### src/rtl/reg_slice_pkg.sv
// Shared constants for the parametrised register slice pipeline.
// Mode encodings match the legacy slice configuration values.
package reg_slice_pkg;

  localparam int RS_BYPASS   = 0;
  localparam int RS_FORWARD  = 1;
  localparam int RS_BACKWARD = 2;
  localparam int RS_FULL     = 3;

  function automatic bit rs_mode_legal(input int mode);
    return (mode >= RS_BYPASS) && (mode <= RS_FULL);
  endfunction

endpackage

### src/rtl/reg_slice_stage.sv
// One valid/ready register slice: forward, backward (skid) or full (main + skid).
// Bypass is handled by the pipeline top, so it never reaches this module.
module reg_slice_stage
  import reg_slice_pkg::*;
#(
  parameter int DATA_W     = 32,
  parameter int MODE       = RS_FULL,
  parameter int RESET_DATA = 0
) (
  input  logic              clk,
  input  logic              rst,
  input  logic              valid_up,
  output logic              ready_up,
  input  logic [DATA_W-1:0] data_up,
  output logic              valid_dn,
  input  logic              ready_dn,
  output logic [DATA_W-1:0] data_dn,
  output logic              busy
);

  localparam bit RST_D = (RESET_DATA != 0);

  generate
    if (MODE == RS_FORWARD) begin : g_fwd
      logic              v;
      logic [DATA_W-1:0] d;

      assign ready_up = !v || ready_dn;
      assign valid_dn = v;
      assign data_dn  = d;
      assign busy     = v;

      always_ff @(posedge clk) begin
        if (rst)           v <= 1'b0;
        else if (ready_up) v <= valid_up;
      end

      always_ff @(posedge clk) begin
        if (RST_D && rst)              d <= '0;
        else if (ready_up && valid_up) d <= data_up;
      end

    end else if (MODE == RS_BACKWARD) begin : g_bwd
      logic              sv;
      logic [DATA_W-1:0] sd;

      // rst gates both sides so nothing passes through combinationally during reset
      assign ready_up = !sv && !rst;
      assign valid_dn = sv || (valid_up && !rst);
      assign data_dn  = sv ? sd : data_up;
      assign busy     = sv;

      always_ff @(posedge clk) begin
        if (rst)                        sv <= 1'b0;
        else if (sv)                    sv <= !ready_dn;
        else if (valid_up && !ready_dn) sv <= 1'b1;
      end

      always_ff @(posedge clk) begin
        if (RST_D && rst)                      sd <= '0;
        else if (!sv && valid_up && !ready_dn) sd <= data_up;
      end

    end else if (MODE == RS_FULL) begin : g_full
      logic              mv, sv;
      logic [DATA_W-1:0] md, sd;
      logic              main_free;

      assign main_free = !mv || ready_dn;
      assign ready_up  = !sv && !rst;
      assign valid_dn  = mv;
      assign data_dn   = md;
      assign busy      = mv || sv;

      // skid has priority: while it is full upstream is stalled, so no new beat competes
      always_ff @(posedge clk) begin
        if (rst) begin
          mv <= 1'b0;
          sv <= 1'b0;
        end else if (sv) begin
          if (main_free) begin
            mv <= 1'b1;
            sv <= 1'b0;
          end
        end else if (valid_up) begin
          if (main_free) mv <= 1'b1;
          else           sv <= 1'b1;
        end else if (ready_dn) begin
          mv <= 1'b0;
        end
      end

      always_ff @(posedge clk) begin
        if (RST_D && rst) begin
          md <= '0;
          sd <= '0;
        end else if (sv) begin
          if (main_free) md <= sd;
        end else if (valid_up) begin
          if (main_free) md <= data_up;
          else           sd <= data_up;
        end
      end

    end else begin : g_bad_mode
      $error("reg_slice_stage: unsupported MODE %0d", MODE);
    end
  endgenerate

endmodule

### src/rtl/reg_slice_pipe.sv
// Chain of STAGES identical register slices between a stream producer and consumer.
// MODE 0 is a pure wire-through; o_idle reflects registered state only.
module reg_slice_pipe
  import reg_slice_pkg::*;
#(
  parameter int DATA_W     = 32,
  parameter int MODE       = RS_FULL,
  parameter int STAGES     = 1,
  parameter int RESET_DATA = 0
) (
  input  logic              clk,
  input  logic              rst,
  input  logic              i_valid,
  output logic              o_ready,
  input  logic [DATA_W-1:0] i_data,
  output logic              o_valid,
  input  logic              i_ready,
  output logic [DATA_W-1:0] o_data,
  output logic              o_idle
);

  generate
    if (!rs_mode_legal(MODE)) begin : g_bad_mode
      $error("reg_slice_pipe: illegal MODE %0d", MODE);
    end

    if (MODE == RS_BYPASS) begin : g_byp
      logic unused_byp;
      assign unused_byp = ^{clk, rst};
      assign o_valid    = i_valid;
      assign o_data     = i_data;
      assign o_ready    = i_ready;
      assign o_idle     = 1'b1;

    end else begin : g_chain
      if (STAGES < 1) begin : g_bad_stages
        $error("reg_slice_pipe: STAGES must be >= 1, got %0d", STAGES);
      end

      // index k is the upstream side of stage k; index STAGES is the pipe output
      logic [STAGES:0]             vld_pipe;
      logic [STAGES:0]             rdy_pipe;
      logic [STAGES:0][DATA_W-1:0] dat_pipe;
      logic [STAGES-1:0]           busy;

      assign vld_pipe[0]      = i_valid;
      assign dat_pipe[0]      = i_data;
      assign o_ready          = rdy_pipe[0];
      assign rdy_pipe[STAGES] = i_ready;
      assign o_valid          = vld_pipe[STAGES];
      assign o_data           = dat_pipe[STAGES];
      assign o_idle           = ~|busy;

      for (genvar k = 0; k < STAGES; k++) begin : g_stage
        reg_slice_stage #(
          .DATA_W     (DATA_W),
          .MODE       (MODE),
          .RESET_DATA (RESET_DATA)
        ) u_stage (
          .clk      (clk),
          .rst      (rst),
          .valid_up (vld_pipe[k]),
          .ready_up (rdy_pipe[k]),
          .data_up  (dat_pipe[k]),
          .valid_dn (vld_pipe[k+1]),
          .ready_dn (rdy_pipe[k+1]),
          .data_dn  (dat_pipe[k+1]),
          .busy     (busy[k])
        );
      end
    end
  endgenerate

endmodule

### config.mk
export PLATFORM = ihp-sg13g2
export DESIGN_NAME = reg_slice_pipe
export DESIGN_NICKNAME = d
export VERILOG_FILES = /design/src/rtl/reg_slice_pkg.sv /design/src/rtl/reg_slice_stage.sv /design/src/rtl/reg_slice_pipe.sv
export SDC_FILE = /design/constraint.sdc
export NUM_CORES = 1
export LEC_CHECK = 0
export BUFFER_PORTS_ARGS = -buffer_cell sg13g2_buf_2
export CORE_UTILIZATION = 54
export DETAILED_ROUTE_END_ITERATION = 7
export PLACE_DENSITY = 0.89
export REMOVE_ABC_BUFFERS = 1
export SETUP_SLACK_MARGIN = 0.5
export SYNTH_ARGS = -nofsm -noshare
export SYNTH_HDL_FRONTEND = slang
export SYNTH_HIERARCHICAL = 1
export SYNTH_SLANG_ARGS = --single-unit
### constraint.sdc
create_clock -name clk -period 1.05 [get_ports clk]
set_input_delay 0.105 -clock clk [delete_from_list [all_inputs] [get_ports clk]]
set_output_delay 0.105 -clock clk [all_outputs]
set_load 0.01 [all_outputs]
### Word-level counts from Yosys, hierarchy flattened

Cells that the tools add are included.

| word-level totals | value |
|---|---|
| register bits after elaboration | 66 |
| input bits | 36 |
| output and inout port bits | 35 |
| word-level logic and storage cells | 28 |

| cells by class | value |
|---|---|
| muxes and demuxes | 11 |
| bitwise gates (word level) | 2 |
| reductions and logical operators | 11 |

Operator list:

| cell | count |
|---|---|
| two-way mux 32 bit | 4 |
| two-way mux 1 bit | 7 |
| zero test 1 bit | 4 |
| AND reduction 3 bit | 1 |
| nonzero test 3 bit | 1 |
| logical OR 1 bit | 2 |
| inverter 1 bit | 2 |
| AND reduction 2 bit | 1 |
| nonzero test 2 bit | 1 |
| logical AND 1 bit | 1 |

### Depth between registers and ports, before layout

| logic depth | value |
|---|---|
| depth in word-level cells | 5 |
| gate-level depth with buffers | 5 |
| mapped depth without buffers | 3 |

### Cells and area by module

The synthesis kept the hierarchy.

By module, submodules not included:

| module | instances | cells each | area each (um2) | seq. area each (um2) |
|---|---|---|---|---|
| reg_slice_stage | 1 | 183 | 5279.9 | 3233.3 |
| reg_slice_pipe | 1 | 1 | 7.3 | 0.0 |

### Worst setup path before layout

Ideal clock, no wire load.

| path | value |
|---|---|
| path type | register to register |
| start | register g_chain.g_stage[0].u_stage.g_full.mv |
| end | register g_chain.g_stage[0].u_stage.g_full.sd[10] |
| setup time | 118 ps |
| data arrival time | 741 ps |
| required time | 932 ps |
| path slack | 192 ps |
| stages on the path, launching flop included | 6 |
| buffers on the path | 2 |
| clock period less this slack | 858 ps |
| path through | dfrbpq_1 > nor2b_2 > nand3b_1 > buf_4 > buf_8 > mux2_1 |

| between the ends | value |
|---|---|
| cells in the longest elaborated chain, start to end | 4 |

RTL lines:

| item | line | RTL |
|---|---|---|
| start, declared | reg_slice_stage.sv:65 | `logic mv, sv;` |
| start signal, assigned | reg_slice_stage.sv:78 | `mv <= 1'b0;` |
| start signal, assigned | reg_slice_stage.sv:82 | `mv <= 1'b1;` |
| start signal, assigned | reg_slice_stage.sv:86 | `if (main_free) mv <= 1'b1;` |
| zero test 1 bit | reg_slice_stage.sv:69 | `assign main_free = !mv \|\| ready_dn;` |
| logical OR 1 bit | reg_slice_stage.sv:69 |  |
| inverter 1 bit (no line) | n/a |  |
| AND reduction 3 bit (no line) | n/a |  |
| end signal, assigned | reg_slice_stage.sv:101 | `else sd <= data_up;` |
| end, declared | reg_slice_stage.sv:66 | `logic [DATA_W-1:0] md, sd;` |

No other way between the ends.
A chain may end at the register's enable or synchronous reset.

### Final worst setup path

Ends and elaborated chain as after synthesis.

==> impl_metrics.toml <==
[yosys]
synthTopCellsByArea = "dfrbpq_1 (61%), mux2_1 (33%), buf_8 (3.1%)"
ys_top_cells_by_count = "mux2_1 (96), dfrbpq_1 (66), buf_8 (7), buf_2 (3), nor2_2 (2)"
synth_top_cell_by_area = "dfrbpq_1"
ys_ff_latch = 66
synthMuxAreaShare_pct = 32.9
syn_avg_cell_area_um2 = 28.7
yosysSeqAreaShare_pct = 61.2
yosysMostFrequentCell = "mux2_1"
postSynthCellCount = 184
synth-compound-area-share_pct = 0.172
yosysWarnings = 4
synth-simple-area-share_pct = 1.54
synth_top_area_share_pct = 61.2
syn-cell-area_mm2 = 0.00529
synth_comb_area_leader = "multiplexers"
synth-xor-area-share_pct = 0
ys_types = 15
synthFlopType = "dfrbpq_1"

[power]
total_power_mw = 7.46
power.leakage_nw = 155
p_per_area_mw_per_mm2 = 862
ir_drop_v = 0.0189

[status]
violations = "max-fanout violations, negative setup slack"
status = "finished with violations"

[floorplan]
tap_cells = 0
die-width_um = 134
start_util_pct = 56.9
core_area_mm2 = 0.00930
io_pins = 71
die_area_mm2 = 0.0179
die_height_um = 134
rows = 25

[placement]
io_buffers = 70
place_ws_ps = 17.5
dp.cells = 324
gp_congestion = 0.483
hpwlAfterDp_um = 6800

[clock_tree]
cts_sinks = 66
clockBufferDepth = 2
htree_levels = 4
cts.reportedPaths.clkPinSlew_ps = 30
root_buffer = "buf_4"
cts_tree = "built"
cts_buffers = 17
clk_latency_ps = 330

[timing]
fmax_ghz = 0.921
skew_ps = 5.56
rsz0062_at_grt = "true"
setup_slack_ps = -35.9
setup_viol = 8
whs_ps = 82.0
fin_crit_sh_pct = 103
drv_fanout = 1
report.final.slew_viol_count = 0
tightestPinTransition_ps = 187
final_hold_viol_count = 0
period_needed_ps = 1090
relSlewSlack_pct = 92.5

[worst_hold_path]
min_from = "i_data[25]"
hold-path-endpoint = "g_chain.g_stage[0].u_stage/data_dn[25]$_DFFE_PP_"
min_path_cells = 3
hold_class = "input pin to register"

[finish]
syn_to_final_growth_pct = 63.7
instances_no_fill = 447
drive_gt1_share_pct = 32.9
fillers = 173
seq_area_mm2 = 0.00327
fin_nets = 471
multi_input_area_mm2 = 0.00185
antenna_cells = 0

[global_routing]
grt_max_degree = 17
grt_pass1_vias = 2644
grt_pass1_wl_um = 21300
grt_usage_pct = 11.4
antenna_found_initial = 0
grt_overflow = 0

[critical_path]
critPathMaxFanout = 8
worstReg2RegEnd = "g_chain.g_stage[0].u_stage/g_full.sd[10]$_DFFE_PP_"
rr_startpoint = "g_chain.g_stage[0].u_stage/valid_dn$_SDFFE_PP0P_"
reg2reg_depth = 6
r2r_slack_ps = -40
endpoint_kind = "register"
cp.arrival_ps = 1280
cp-start-kind = "register"
path_class = "register to register"
required_ps = 1250

[route]
first_pass_iters = 4
viasPerCell = 6.07
wl_per_cell_um = 37.9
ant_nets = 0
vias = 2715
drtIter0Drc = 289
drt_wl_total_um = 16900
drc = 0

[flow_run]
maxCapViolations = 0
[how the worst max path moves through the flow]
stage          depth (start not counted)                                                 end                                        startpoint
2_1_floorplan                          2   g_chain.g_stage[0].u_stage/g_full.sd[0]$_DFFE_PP_   g_chain.g_stage[0].u_stage/g_full.sv$_SDFF_PP0_
4_1_cts                                4                                              o_idle   g_chain.g_stage[0].u_stage/g_full.sv$_SDFF_PP0_
6_report                               6  g_chain.g_stage[0].u_stage/g_full.sd[10]$_DFFE_PP_  g_chain.g_stage[0].u_stage/valid_dn$_SDFFE_PP0P_
3_3_place_gp                           4  g_chain.g_stage[0].u_stage/g_full.sd[10]$_DFFE_PP_  g_chain.g_stage[0].u_stage/valid_dn$_SDFFE_PP0P_
3_5_place_dp                           4   g_chain.g_stage[0].u_stage/g_full.sd[1]$_DFFE_PP_  g_chain.g_stage[0].u_stage/valid_dn$_SDFFE_PP0P_
5_1_grt                                6  g_chain.g_stage[0].u_stage/g_full.sd[10]$_DFFE_PP_  g_chain.g_stage[0].u_stage/valid_dn$_SDFFE_PP0P_
[critical path, stage by stage (launching register included)]
cell and delay [ps]:
dfrbpq_2 190, nor2b_2 150, nand3b_1 150, buf_4 140, buf_8 90, buf_16 80
mux2_1 160
[logic make-up (layout without fill, tap and decap cells)]
family          Yosys count  count (layout)
compound gates            1               1
buf+inv                  12             210
flops                    66              66
mux                      96              96
other cells               1              66
simple gates              8               8
[stage by stage]
stage | utilization [%] | instance area (um^2) | setup TNS (ps)
after detailed placement | 68.3 | 6350 | 0
after global routing | 93.1 | 8650 | -998
after floorplan | - | 5550 | -56310
after global placement | 68.3 | 6350 | 0
after CTS | 87.8 | 8160 | 0
final | 93.1 | 8650 | -104
[registers in the layout (all words and copies together) (netlist names)]
register                           count
g_chain.g_stage.u_stage/data_dn       32
g_chain.g_stage.u_stage/g_full.sd     32
g_chain.g_stage.u_stage/g_full.sv      1
g_chain.g_stage.u_stage/valid_dn       1
[routing by layer]
layer   track usage, %  vias to the layer above  routed length [um]
Metal1               -                     1160                   -
Metal2            31.5                     1363                8630
Metal3            14.7                      188                6440
Metal4            1.52                        4                1860
Metal5               0                        -                  13
[power breakdown]
part,switching (mW),internal [mW]
registers,0.231,3.99
logic,0.444,0.779
clock network,0.832,1.19
[repair_timing]
item / in CTS / in global routing
hold endpoints to repair: 34 / 0
gates resized for setup: 53 / 50
setup endpoints to repair: 99 / 101
pin swaps: 4 / 4
hold buffers: 34 / 0
setup buffers: 43 / 15
[placed cells by master, fill, tap and decap left out]
cell type       n
nor2_2          3
buf_2          56
buf_4           3
nand2b_1        1
buf_1          44
mux2_1         96
buf_8          50
inv_1          14
or2_1           1
dfrbpq_2       23
dfrbpq_1       43
inv_2           1
buf_16          8
nor2b_2         1
tiehi          66
dlygate4sd3_1  34
nor3_2          1
a21oi_2         1
nand3b_1        1
[final cells by class]
| type | instances | share of cell area (%) |
|---|---|---|
| clock inverters | 14 | 0.881 |
| inverters | 1 | 0.0839 |
| repair buffers | 178 | 29.8 |
| flip-flops and latches | 66 | 37.8 |
| tie cells | 66 | 5.53 |
| multi-input cells | 105 | 21.4 |
| clock buffers | 17 | 4.53 |
Power figures use the tool's default switching activity.
